===== config.mk =====
export PLATFORM = ihp-sg13g2
export DESIGN_NAME = rf_write_arbiter_flat
export DESIGN_NICKNAME = d
export VERILOG_FILES = /design/src/rtl/rf_write_arbiter_if.sv /design/src/rtl/rf_write_arbiter.sv /design/src/flat_wrapper.sv
export SDC_FILE = /design/constraint.sdc
export NUM_CORES = 1
export LEC_CHECK = 0
export ABC_AREA = 1
export BUFFER_PORTS_ARGS = -buffer_cell sg13g2_buf_2
export CAP_MARGIN = 20
export CORE_ASPECT_RATIO = 1.2
export CORE_MARGIN = 22
export CORE_UTILIZATION = 30
export DETAILED_ROUTE_END_ITERATION = 10
export PLACE_DENSITY_LB_ADDON = 0.08
export REMOVE_ABC_BUFFERS = 1
export SLEW_MARGIN = 20
export SYNTH_ARGS = -nofsm -noshare
export SYNTH_HDL_FRONTEND = slang
export SYNTH_SLANG_ARGS = --single-unit

===== constraint.sdc =====
create_clock -name CLK -period 1.6 [get_ports CLK]
set_input_delay 0.32 -clock CLK [delete_from_list [all_inputs] [get_ports CLK]]
set_output_delay 0.32 -clock CLK [all_outputs]
set_load 0.005 [all_outputs]

===== src/rtl/rf_write_arbiter_if.sv =====
// Write-port bus between the pipeline/multicycle requesters and the register-file write arbiter.
// The requesters drive the master side; the arbiter is the slave.
interface rf_write_arbiter_if #(
  parameter int addWidth  = 5,
  parameter int dataWidth = 32,
  parameter int fifoDepth = 2
);
  logic                           WBE;
  logic [addWidth-1:0]            WBA;
  logic [dataWidth-1:0]           WBD;
  logic                           MCV;
  logic [addWidth-1:0]            MCA;
  logic [dataWidth-1:0]           MCD;
  logic                           MCR;
  logic                           WE3;
  logic [addWidth-1:0]            A3;
  logic [dataWidth-1:0]           WD3;
  logic [$clog2(fifoDepth+1)-1:0] PEND;
  logic                           WBSTALL;

  modport master (
    output WBE, WBA, WBD, MCV, MCA, MCD,
    input  MCR, WE3, A3, WD3, PEND, WBSTALL
  );

  modport slave (
    input  WBE, WBA, WBD, MCV, MCA, MCD,
    output MCR, WE3, A3, WD3, PEND, WBSTALL
  );
endinterface


===== src/rtl/rf_write_arbiter.sv =====
// Register-file write-port arbiter: pipeline writebacks win the port, and multicycle results
// queue in a small FIFO that drains into idle cycles, with WAW squash and starvation stall.
module rf_write_arbiter #(
  parameter int addWidth    = 5,
  parameter int dataWidth   = 32,
  parameter int fifoDepth   = 2,
  parameter int starveLimit = 8
) (
  input logic             CLK,
  input logic             RSTn,
  rf_write_arbiter_if.slave bus
);
  localparam int PW = $clog2(fifoDepth);
  localparam int CW = $clog2(fifoDepth + 1);
  localparam int AW = $clog2(starveLimit + 1);

  typedef struct packed {
    logic                 valid;
    logic [addWidth-1:0]  addr;
    logic [dataWidth-1:0] data;
  } entry_t;

  entry_t               mem_q [fifoDepth];
  logic [PW-1:0]        rd_ptr_q, rd_ptr_d, wr_ptr_q, wr_ptr_d;
  logic [CW-1:0]        count_q, count_d;
  logic [AW-1:0]        age_q, age_d;
  logic                 stall_q, stall_d;
  logic                 we_q, we_d;
  logic [addWidth-1:0]  a3_q, a3_d;
  logic [dataWidth-1:0] wd3_q, wd3_d;

  entry_t head;
  logic   pipe_wr, head_present, head_valid, issue_head, pop, enq, enq_valid;

  assign head         = mem_q[rd_ptr_q];
  assign head_present = (count_q != '0);
  assign head_valid   = head_present && head.valid;
  assign pipe_wr      = bus.WBE && (bus.WBA != '0);
  assign issue_head   = !pipe_wr && head_valid;
  // A squashed head leaves on any edge, even one where the pipeline owns the port.
  assign pop          = head_present && (issue_head || !head.valid);
  assign enq          = bus.MCV && bus.MCR;
  assign enq_valid    = (bus.MCA != '0) && !(pipe_wr && (bus.MCA == bus.WBA));

  assign bus.MCR     = (count_q != CW'(fifoDepth));
  assign bus.WE3     = we_q;
  assign bus.A3      = a3_q;
  assign bus.WD3     = wd3_q;
  assign bus.PEND    = count_q;
  assign bus.WBSTALL = stall_q;

  always_comb begin
    // NOTE: every _d gets a default first so no path through this block can infer a latch.
    we_d     = 1'b0;
    a3_d     = a3_q;
    wd3_d    = wd3_q;
    rd_ptr_d = rd_ptr_q;
    wr_ptr_d = wr_ptr_q;
    count_d  = count_q;
    age_d    = age_q;

    if (pipe_wr) begin
      we_d  = 1'b1;
      a3_d  = bus.WBA;
      wd3_d = bus.WBD;
    end else if (issue_head) begin
      we_d  = 1'b1;
      a3_d  = head.addr;
      wd3_d = head.data;
    end

    if (pop) rd_ptr_d = rd_ptr_q + PW'(1);
    if (enq) wr_ptr_d = wr_ptr_q + PW'(1);
    if (enq && !pop)      count_d = count_q + CW'(1);
    else if (!enq && pop) count_d = count_q - CW'(1);

    if (pop || !head_present) age_d = '0;
    else if (head_valid && age_q != AW'(starveLimit)) age_d = age_q + AW'(1);

    // Stall is held only while the same valid head is still waiting for the port.
    stall_d = (head_valid && !issue_head && age_q == AW'(starveLimit - 1)) ||
              (stall_q && head_valid && !issue_head);
  end

  // NOTE: non-blocking assignments so every register samples pre-edge values.
  always_ff @(posedge CLK or negedge RSTn) begin
    if (!RSTn) begin
      we_q     <= 1'b0;
      a3_q     <= '0;
      wd3_q    <= '0;
      rd_ptr_q <= '0;
      wr_ptr_q <= '0;
      count_q  <= '0;
      age_q    <= '0;
      stall_q  <= 1'b0;
    end else begin
      we_q     <= we_d;
      a3_q     <= a3_d;
      wd3_q    <= wd3_d;
      rd_ptr_q <= rd_ptr_d;
      wr_ptr_q <= wr_ptr_d;
      count_q  <= count_d;
      age_q    <= age_d;
      stall_q  <= stall_d;
    end
  end

  // NOTE: queue storage is not reset; count_q alone decides which slots are meaningful.
  always_ff @(posedge CLK) begin
    for (int i = 0; i < fifoDepth; i++) begin
      if (pipe_wr && mem_q[i].addr == bus.WBA) mem_q[i].valid <= 1'b0;
    end
    if (enq) mem_q[wr_ptr_q] <= '{valid: enq_valid, addr: bus.MCA, data: bus.MCD};
  end
endmodule


===== src/flat_wrapper.sv =====
// flat-port wrapper written by rule: the top's interface ports become plain ports
module rf_write_arbiter_flat 
#(
  parameter int addWidth    = 5,
  parameter int dataWidth   = 32,
  parameter int fifoDepth   = 2,
  parameter int starveLimit = 8
)
  (CLK, RSTn, bus_WBE, bus_WBA, bus_WBD, bus_MCV, bus_MCA, bus_MCD, bus_MCR, bus_WE3, bus_A3, bus_WD3, bus_PEND, bus_WBSTALL);
  rf_write_arbiter_if #(.addWidth(addWidth), .dataWidth(dataWidth), .fifoDepth(fifoDepth)) bus_i ();
  input logic CLK;
  input logic RSTn;
  input wire logic [$bits(bus_i.WBE)-1:0] bus_WBE;
  input wire logic [$bits(bus_i.WBA)-1:0] bus_WBA;
  input wire logic [$bits(bus_i.WBD)-1:0] bus_WBD;
  input wire logic [$bits(bus_i.MCV)-1:0] bus_MCV;
  input wire logic [$bits(bus_i.MCA)-1:0] bus_MCA;
  input wire logic [$bits(bus_i.MCD)-1:0] bus_MCD;
  output wire logic [$bits(bus_i.MCR)-1:0] bus_MCR;
  output wire logic [$bits(bus_i.WE3)-1:0] bus_WE3;
  output wire logic [$bits(bus_i.A3)-1:0] bus_A3;
  output wire logic [$bits(bus_i.WD3)-1:0] bus_WD3;
  output wire logic [$bits(bus_i.PEND)-1:0] bus_PEND;
  output wire logic [$bits(bus_i.WBSTALL)-1:0] bus_WBSTALL;
  assign bus_i.WBE = bus_WBE;
  assign bus_i.WBA = bus_WBA;
  assign bus_i.WBD = bus_WBD;
  assign bus_i.MCV = bus_MCV;
  assign bus_i.MCA = bus_MCA;
  assign bus_i.MCD = bus_MCD;
  assign bus_MCR = bus_i.MCR;
  assign bus_WE3 = bus_i.WE3;
  assign bus_A3 = bus_i.A3;
  assign bus_WD3 = bus_i.WD3;
  assign bus_PEND = bus_i.PEND;
  assign bus_WBSTALL = bus_i.WBSTALL;
  rf_write_arbiter #(.addWidth(addWidth), .dataWidth(dataWidth), .fifoDepth(fifoDepth), .starveLimit(starveLimit)) u_core (.CLK(CLK), .RSTn(RSTn), .bus(bus_i));
endmodule

==> results.cfg, run 1 <==
[outcome]
outcome = finished with violations
violations = fanout limit

[route]
drt_iter0_drc = 161
wl_metal2_mm = 12.6
vias = 4864
drtAntennaViolNets = 0
drc = 0
dr_wl_metal3_mm = 10.5
wl_metal4_um = 36
dr.pass1.iters = 6
route.detailed.wl_per_inst_um = 24.4
routed_wirelength_mm = 23.1
viasPerCell = 5.14

[synth]
yosysMostFrequentCell = dfrbpq_1
synth-seq-cells = 123
synth_area_leaders = dfrbpq_1 56%, a21oi_1 9.3%, nor2_1 5.6%
yosysSeqAreaShare_pct = 55.6
yosys.cell_types.count = 24
syn_avg_cell_area_um2 = 16.3
synth_compound_area_share_pct = 12.5
syn_area_um2 = 10800
ys_top_cells_by_count = 123 x dfrbpq_1, 111 x a21oi_1, 83 x nor2_1
synth-xor-area-share_pct = 2.54
synth_top_flop_cell = dfrbpq_1
netlist_instances = 665
yosys.area.top_type_share_pct = 55.6
synth_simple_gate_area_share_pct = 21.0
ys_warn_count = 1
synth.area.mux_share_pct = 0
yosys.area.top_type = dfrbpq_1
synth_comb_area_leader = simple AND/OR/NAND/NOR gates

[sta]
tightest_slew_ns = 0.238
period_minus_slack_ns = 1.31
slew_headroom_pct = 90.5
setup_viol = 0
drv_fanout = 1
fmaxAchievable_mhz = 762
fin_skew_ns = 0.00414
hold_viol = 0
min_period_over_period_pct = 82.0
rsz0062_at_grt = false
setup_tns_ns = 0
slew_viol_final = 0

[placed_design]
dpl_cell_area_um2 = 12600
placed_cells = 893
io_buffer_count = 119
globalplace.congestion = 0.525
hpwl_mm = 18.3

[setup_path]
arrival_ns = 1.56
startpoint_type = register
crit_buf_inv = 2
cp.depth = 7
critPathTopFamily = simple AND/OR/NAND/NOR gates
worstSetupPathType = reg2reg
slowest_delay_ns = 0.21
cp_cell_sequence = o21ai_1 -> nand2_2 -> buf_4 -> buf_1 -> nor3_1 -> a21oi_1 -> nand2_1
critPathSlowestCell = o21ai_1
crit_required_ns = 1.85
rr_worst_depth = 7
crit_path_end_kind = register
crit_fanout = 8

[clocking]
root_buffer = buf_8
path_clk_slew_ns = 0.02
ctsResizeCount = 0
cts_post_setup_buffers_inserted = 0
ctsHoldBuffers = 0
clock_path_buffers = 3
cts_tree = done
cts_made_buffers = 49
clk_latency_ns = 0.37
ctsHtreeMaxLevel = 5
clock_sinks = 123

[finish]
multi_input_area_um2 = 3900
fill_cells = 2294
final_cells = 947
fin_area_um2 = 14100
seqCellArea_um2 = 6030
area_growth_syn_to_layout_pct = 30.1
antenna_cells = 0
drive_gt1_share_pct = 22.4
nets = 1022

[floorplanning]
nWellTaps = 0
die_area_um2 = 54900
num_io_pins = 120
start_util_pct = 30.6
rows = 54
dieWidth_um = 218
coreArea_um2 = 35400
chipHeight_um = 252

[power_and_ir_drop]
cellLeakagePower_nw = 1400
pwr_density_cell_nw_per_um2 = 984
vdd_drop_max_mv = 24.6

[min_path]
min_path_cells = 3
hold_path.class = in2reg

[global_route]
grt_usage_pct = 5.83
grt_pass1_vias = 5440
grt.overflow.total = 0
grt_antenna_before_repair = 0
grt_first_pass_wirelength_mm = 36.4
grt_max_degree = 17

[job]
max_cap_violations = 0
==> cells in the final DEF, fill, tap and decap left out <==
| cell type | n |
|---|---|
| buf_2 | 127 |
| dfrbpq_1 | 123 |
| a21oi_1 | 111 |
| nor2_1 | 83 |
| tiehi | 76 |
| nand2_1 | 68 |
| buf_1 | 64 |
| inv_1 | 54 |
| nand2b_1 | 41 |
| nor3_1 | 39 |
| buf_8 | 39 |
| o21ai_1 | 38 |
| nand2_2 | 22 |
| buf_16 | 16 |
| nand3_1 | 13 |
| xnor2_1 | 11 |
| xor2_1 | 8 |
| nor2b_1 | 4 |
| nor2_2 | 3 |
| buf_4 | 3 |
| inv_8 | 1 |
| inv_2 | 1 |
| nand3b_1 | 1 |
| nand4_1 | 1 |
==> flip-flops by register name (all words and copies together), names as in the netlist <==
name	count
u_core.age_q	4
u_core.bus.A3	5
u_core.bus.PEND	2
u_core.bus.WBSTALL	1
u_core.bus.WD3	32
u_core.bus.WE3	1
u_core.mem_q	76
u_core.rd_ptr_q	1
u_core.wr_ptr_q	1
==> final cells by class <==
class,instances,share of cell area [%]
timing repair buffer,200,12.8
sequential,123,42.7
multi-input combinational,443,27.7
inverter,51,2.07
tie,76,3.91
clock buffer,49,10.7
clock inverter,5,0.193
==> logic make-up (layout without fill, tap and decap cells) <==
logic type,after synthesis,in the layout
buf+inv,98,305
xor+xnor,19,19
compound gates,149,149
simple gates,275,275
flops,123,123
other cells,1,76
==> layer usage <==
metal / GRT usage (%) / share of wire, % / up-vias
Metal1: - / - / 2733
Metal4: 0 / 0.16 / 0
Metal2: 14.2 / 55 / 2123
Metal3: 9.59 / 45 / 8
Metal5: 0 / 0 / -
==> final timing paths <==
path | start | endpoint | slack (ns)
setup / recovery | u_core.rd_ptr_q | u_core.bus.WD3[14] | 0.29
hold / removal | bus_MCD[5] | u_core.mem_q[0][5] | 0.13
setup reg to reg | u_core.rd_ptr_q | u_core.bus.WD3[14] | 0.29
hold reg to reg | u_core.bus.WD3[13] | u_core.bus.WD3[13] | 0.29
max in group asynchronous | RSTn | u_core.bus.WD3[17] | 0.95
min in group asynchronous | RSTn | u_core.bus.WBSTALL | 0.23
==> per-stage QoR <==
step,setup WS [ns],power [mW],util (%),hold slack [ns]
floorplan,-1.42,8.36,-,0.250
global placement,0.196,9.81,35.5,0.264
detailed placement,0.167,9.86,35.5,0.280
CTS,0.267,14.1,39.9,0.109
global route,0.148,14.7,39.9,0.0985
finish,0.288,13.9,39.9,0.133
==> tightest hold or removal path, cell delays in order <==
cell	delay [ns]
buf_2	0.06
inv_1	0.04
a21oi_1	0.05
==> power breakdown <==
part	internal, mW	switching [mW]
registers	6.08	0.514
logic	1.42	1.72
clock network	2.97	1.17
total	10.5	3.41
Note: power is estimated with default switching activity, not from simulation.
==> run 2: changes to the inputs <==
--- a/config.mk
+++ b/config.mk
@@ -5,7 +5,7 @@
 export SDC_FILE = /design/constraint.sdc
 export NUM_CORES = 1
 export LEC_CHECK = 0
-export ABC_AREA = 1
+export ABC_AREA = 0
 export BUFFER_PORTS_ARGS = -buffer_cell sg13g2_buf_2
 export CAP_MARGIN = 20
 export CORE_ASPECT_RATIO = 1.2
==> constraint.sdc (replaced) <==
create_clock -name CLK -period 1.16 [get_ports CLK]
set_input_delay 0.232 -clock CLK [delete_from_list [all_inputs] [get_ports CLK]]
set_output_delay 0.232 -clock CLK [all_outputs]
set_load 0.005 [all_outputs]
==> run 2 against run 1 <==
  * Combinational power up 90%
  * Hold slack got worse by 0.078 ns
  * Utilization rose by 1.1 points
  * Largest power group unchanged
  * Routed wire length shrank 7.1%
  * Clock skew is 0.0036 ns higher
  * Global-route usage decreased by 0.35 points
  * Highest routed layer unchanged
  * Clock power increased by 38%
  * Sequential power up 41%
  * The flow still finishes with violations (fanout limit)
  * Area after synthesis down 2.4%
==> results.cfg, run 2 <==
[synth]
yosysMostFrequentCell = mux2_1
synth_comb_area_leader = multiplexers
syn_avg_cell_area_um2 = 25.7
yosys.cell_types.count = 28
synth_area_leaders = dfrbpq_1 57%, mux2_1 31%, buf_8 1.8%
synth_top_flop_cell = dfrbpq_1
synth-seq-cells = 123
synth.area.mux_share_pct = 31.6
syn_area_um2 = 10600
ys_top_cells_by_count = 183 x mux2_1, 123 x dfrbpq_1, 15 x buf_2
synth_simple_gate_area_share_pct = 3.04
yosysSeqAreaShare_pct = 57.0
netlist_instances = 411
ys_warn_count = 1
yosys.area.top_type = dfrbpq_1
synth-xor-area-share_pct = 2.61
synth_compound_area_share_pct = 1.37
yosys.area.top_type_share_pct = 57.0

[sta]
fin_skew_ns = 0.00776
setup_viol = 0
tightest_slew_ns = 0.204
fmaxAchievable_mhz = 914
period_minus_slack_ns = 1.09
hold_viol = 0
rsz0062_at_grt = true
drv_fanout = 1
slew_viol_final = 0
min_period_over_period_pct = 94.4
slew_headroom_pct = 91.9
hold_ws_ns = 0.0551

[power_and_ir_drop]
combPwrFrac_pct = 28.5
cellLeakagePower_nw = 1400
vdd_drop_max_mv = 9.48
clkPwrFrac_pct = 27.2
p_int_mw = 16.6
p_seq_share_pct = 44.4
switching_share_pct = 20.7
p_total_mw = 21.0
p_switching_mw = 4.33
pwr_density_cell_nw_per_um2 = 1470

[outcome]
violations = fanout limit
outcome = finished with violations

[finish]
final_cells = 697
layout_commonest_cell = mux2_1
nets = 772
antenna_cells = 0
fin_area_um2 = 14300
fill_cells = 2113
largest-register = u_core.mem_q
multi_input_area_um2 = 4090
area_growth_syn_to_layout_pct = 35.0
final_cell_mix = 183 x mux2_1, 129 x buf_2, 123 x dfrbpq_1
largest_register_ffs = 76
final_core_util_pct = 41.0
seqCellArea_um2 = 6030
drive_gt1_share_pct = 30.7

[job]
max_cap_violations = 0

[route]
drt_iter0_drc = 107
viasPerCell = 5.36
routed_wirelength_mm = 21.5
vias = 3735
dr.pass1.iters = 6
drtAntennaViolNets = 0
route.detailed.wl_per_inst_um = 30.8
drc = 0

[floorplanning]
rows = 54
start_util_pct = 30.3
coreArea_um2 = 34900
dieWidth_um = 215
chipHeight_um = 250
die_area_um2 = 53800
num_io_pins = 120
nWellTaps = 0

[clocking]
cts_made_buffers = 49
path_clk_slew_ns = 0.02
ctsHtreeMaxLevel = 5
clock_sinks = 123
clock_path_buffers = 3
clk_latency_ns = 0.37
root_buffer = buf_8
cts_tree = done

[setup_path]
slowest_delay_ns = 0.20
rr_startpoint = u_core.rd_ptr_q
crit_path_frequent_cell = mux2_1
arrival_ns = 1.34
worstSetupPathType = reg2reg
rrSetupSlack_ns = 0.07
crit_fanout = 3
crit_buf_inv = 2
crit_path_end_kind = register
critPathSlowestCell = dfrbpq_1
startpoint_type = register
critPathLaunch = u_core.rd_ptr_q
crit_required_ns = 1.40
critPathTopFamily = multiplexers
cp_cell_sequence = mux2_2 -> nand2_2 -> buf_4 -> buf_2 -> mux2_1 -> mux2_1

[min_path]
min_from = bus_WBD[16]
hold_path.class = in2reg

[global_route]
grt_antenna_before_repair = 0
grt_first_pass_wirelength_mm = 31.9
grt_pass1_vias = 4295
grt.overflow.total = 0
grt_max_degree = 17
grt_usage_pct = 5.49

[placed_design]
globalplace.congestion = 0.504
dpl_cell_area_um2 = 12700
io_buffer_count = 119
hpwl_mm = 17.0
placed_cells = 640
## run 2: changes by cell type after synthesis, moves of 21 or more
| cell | delta |
|---|---|
| nand2_1 | -59 |
| nor3_1 | -36 |
| a21oi_1 | -109 |
| mux2_1 | +183 |
| inv_1 | -41 |
| nand2_2 | -21 |
| nand2b_1 | -40 |
| nor2_1 | -81 |
| o21ai_1 | -33 |
## run 2: cell families (layout without fill, tap and decap cells)
logic type,Yosys count,after routing
AO/OA/AOI/OAI,13,13
flip-flops,123,123
multiplexers,184,184
other,1,76
AND/OR/NAND/NOR,33,33
buffers and inverters,38,249
XOR/XNOR,19,19
## run 2: worst paths after layout
kind,to,cells past startpoint
setup / recovery,u_core.bus.A3[1],6
hold / removal,u_core.bus.WD3[16],2
setup reg to reg,u_core.bus.A3[1],6
hold reg to reg,u_core.bus.WBSTALL,2
max in group asynchronous,u_core.age_q[3],3
min in group asynchronous,u_core.bus.WD3[16],1
## run 2: cell type report
type	instances	area share, %
clock inverter	5	0.191
timing repair buffer	187	14.3
multi-input combinational	249	28.6
inverter	8	0.305
clock buffer	49	10.5
sequential	123	42.2
tie	76	3.86
## run 2: power by group through the flow
stage / registers [mW] / logic, mW / clock network (mW)
3_3_place_gp: 9.33 / 6.00 / 0
3_5_place_dp: 9.37 / 6.01 / 0
6_report: 9.30 / 5.97 / 5.70
2_1_floorplan: 9.26 / 3.99 / 0
4_1_cts: 9.34 / 6.08 / 5.80
5_1_grt: 9.48 / 6.52 / 6.02
## run 2: timing repair
| action | in CTS | in global routing |
|---|---|---|
| gates resized for setup | 1 | 4 |
| hold buffers | 0 | 0 |
| setup buffers | 3 | 1 |
| setup endpoints to repair | 14 | 32 |
| gates cloned | 0 | 0 |
| pin swaps | 1 | 0 |
## run 2: through the flow
step | setup slack (ns) | setup TNS (ns)
floorplan | -0.912 | -98.53
global placement | -0.0581 | -0.406
detailed placement | -0.0693 | -0.610
CTS | 0.0107 | 0
global route | -0.00102 | -0.00192
finish | 0.0655 | 0
## run 2: layer usage
layer	vias up	track usage, %	routed length (um)
Metal4	0	0	68
Metal2	1663	13.2	11500
Metal5	-	0	0
Metal1	2056	-	-
Metal3	16	9.15	9930
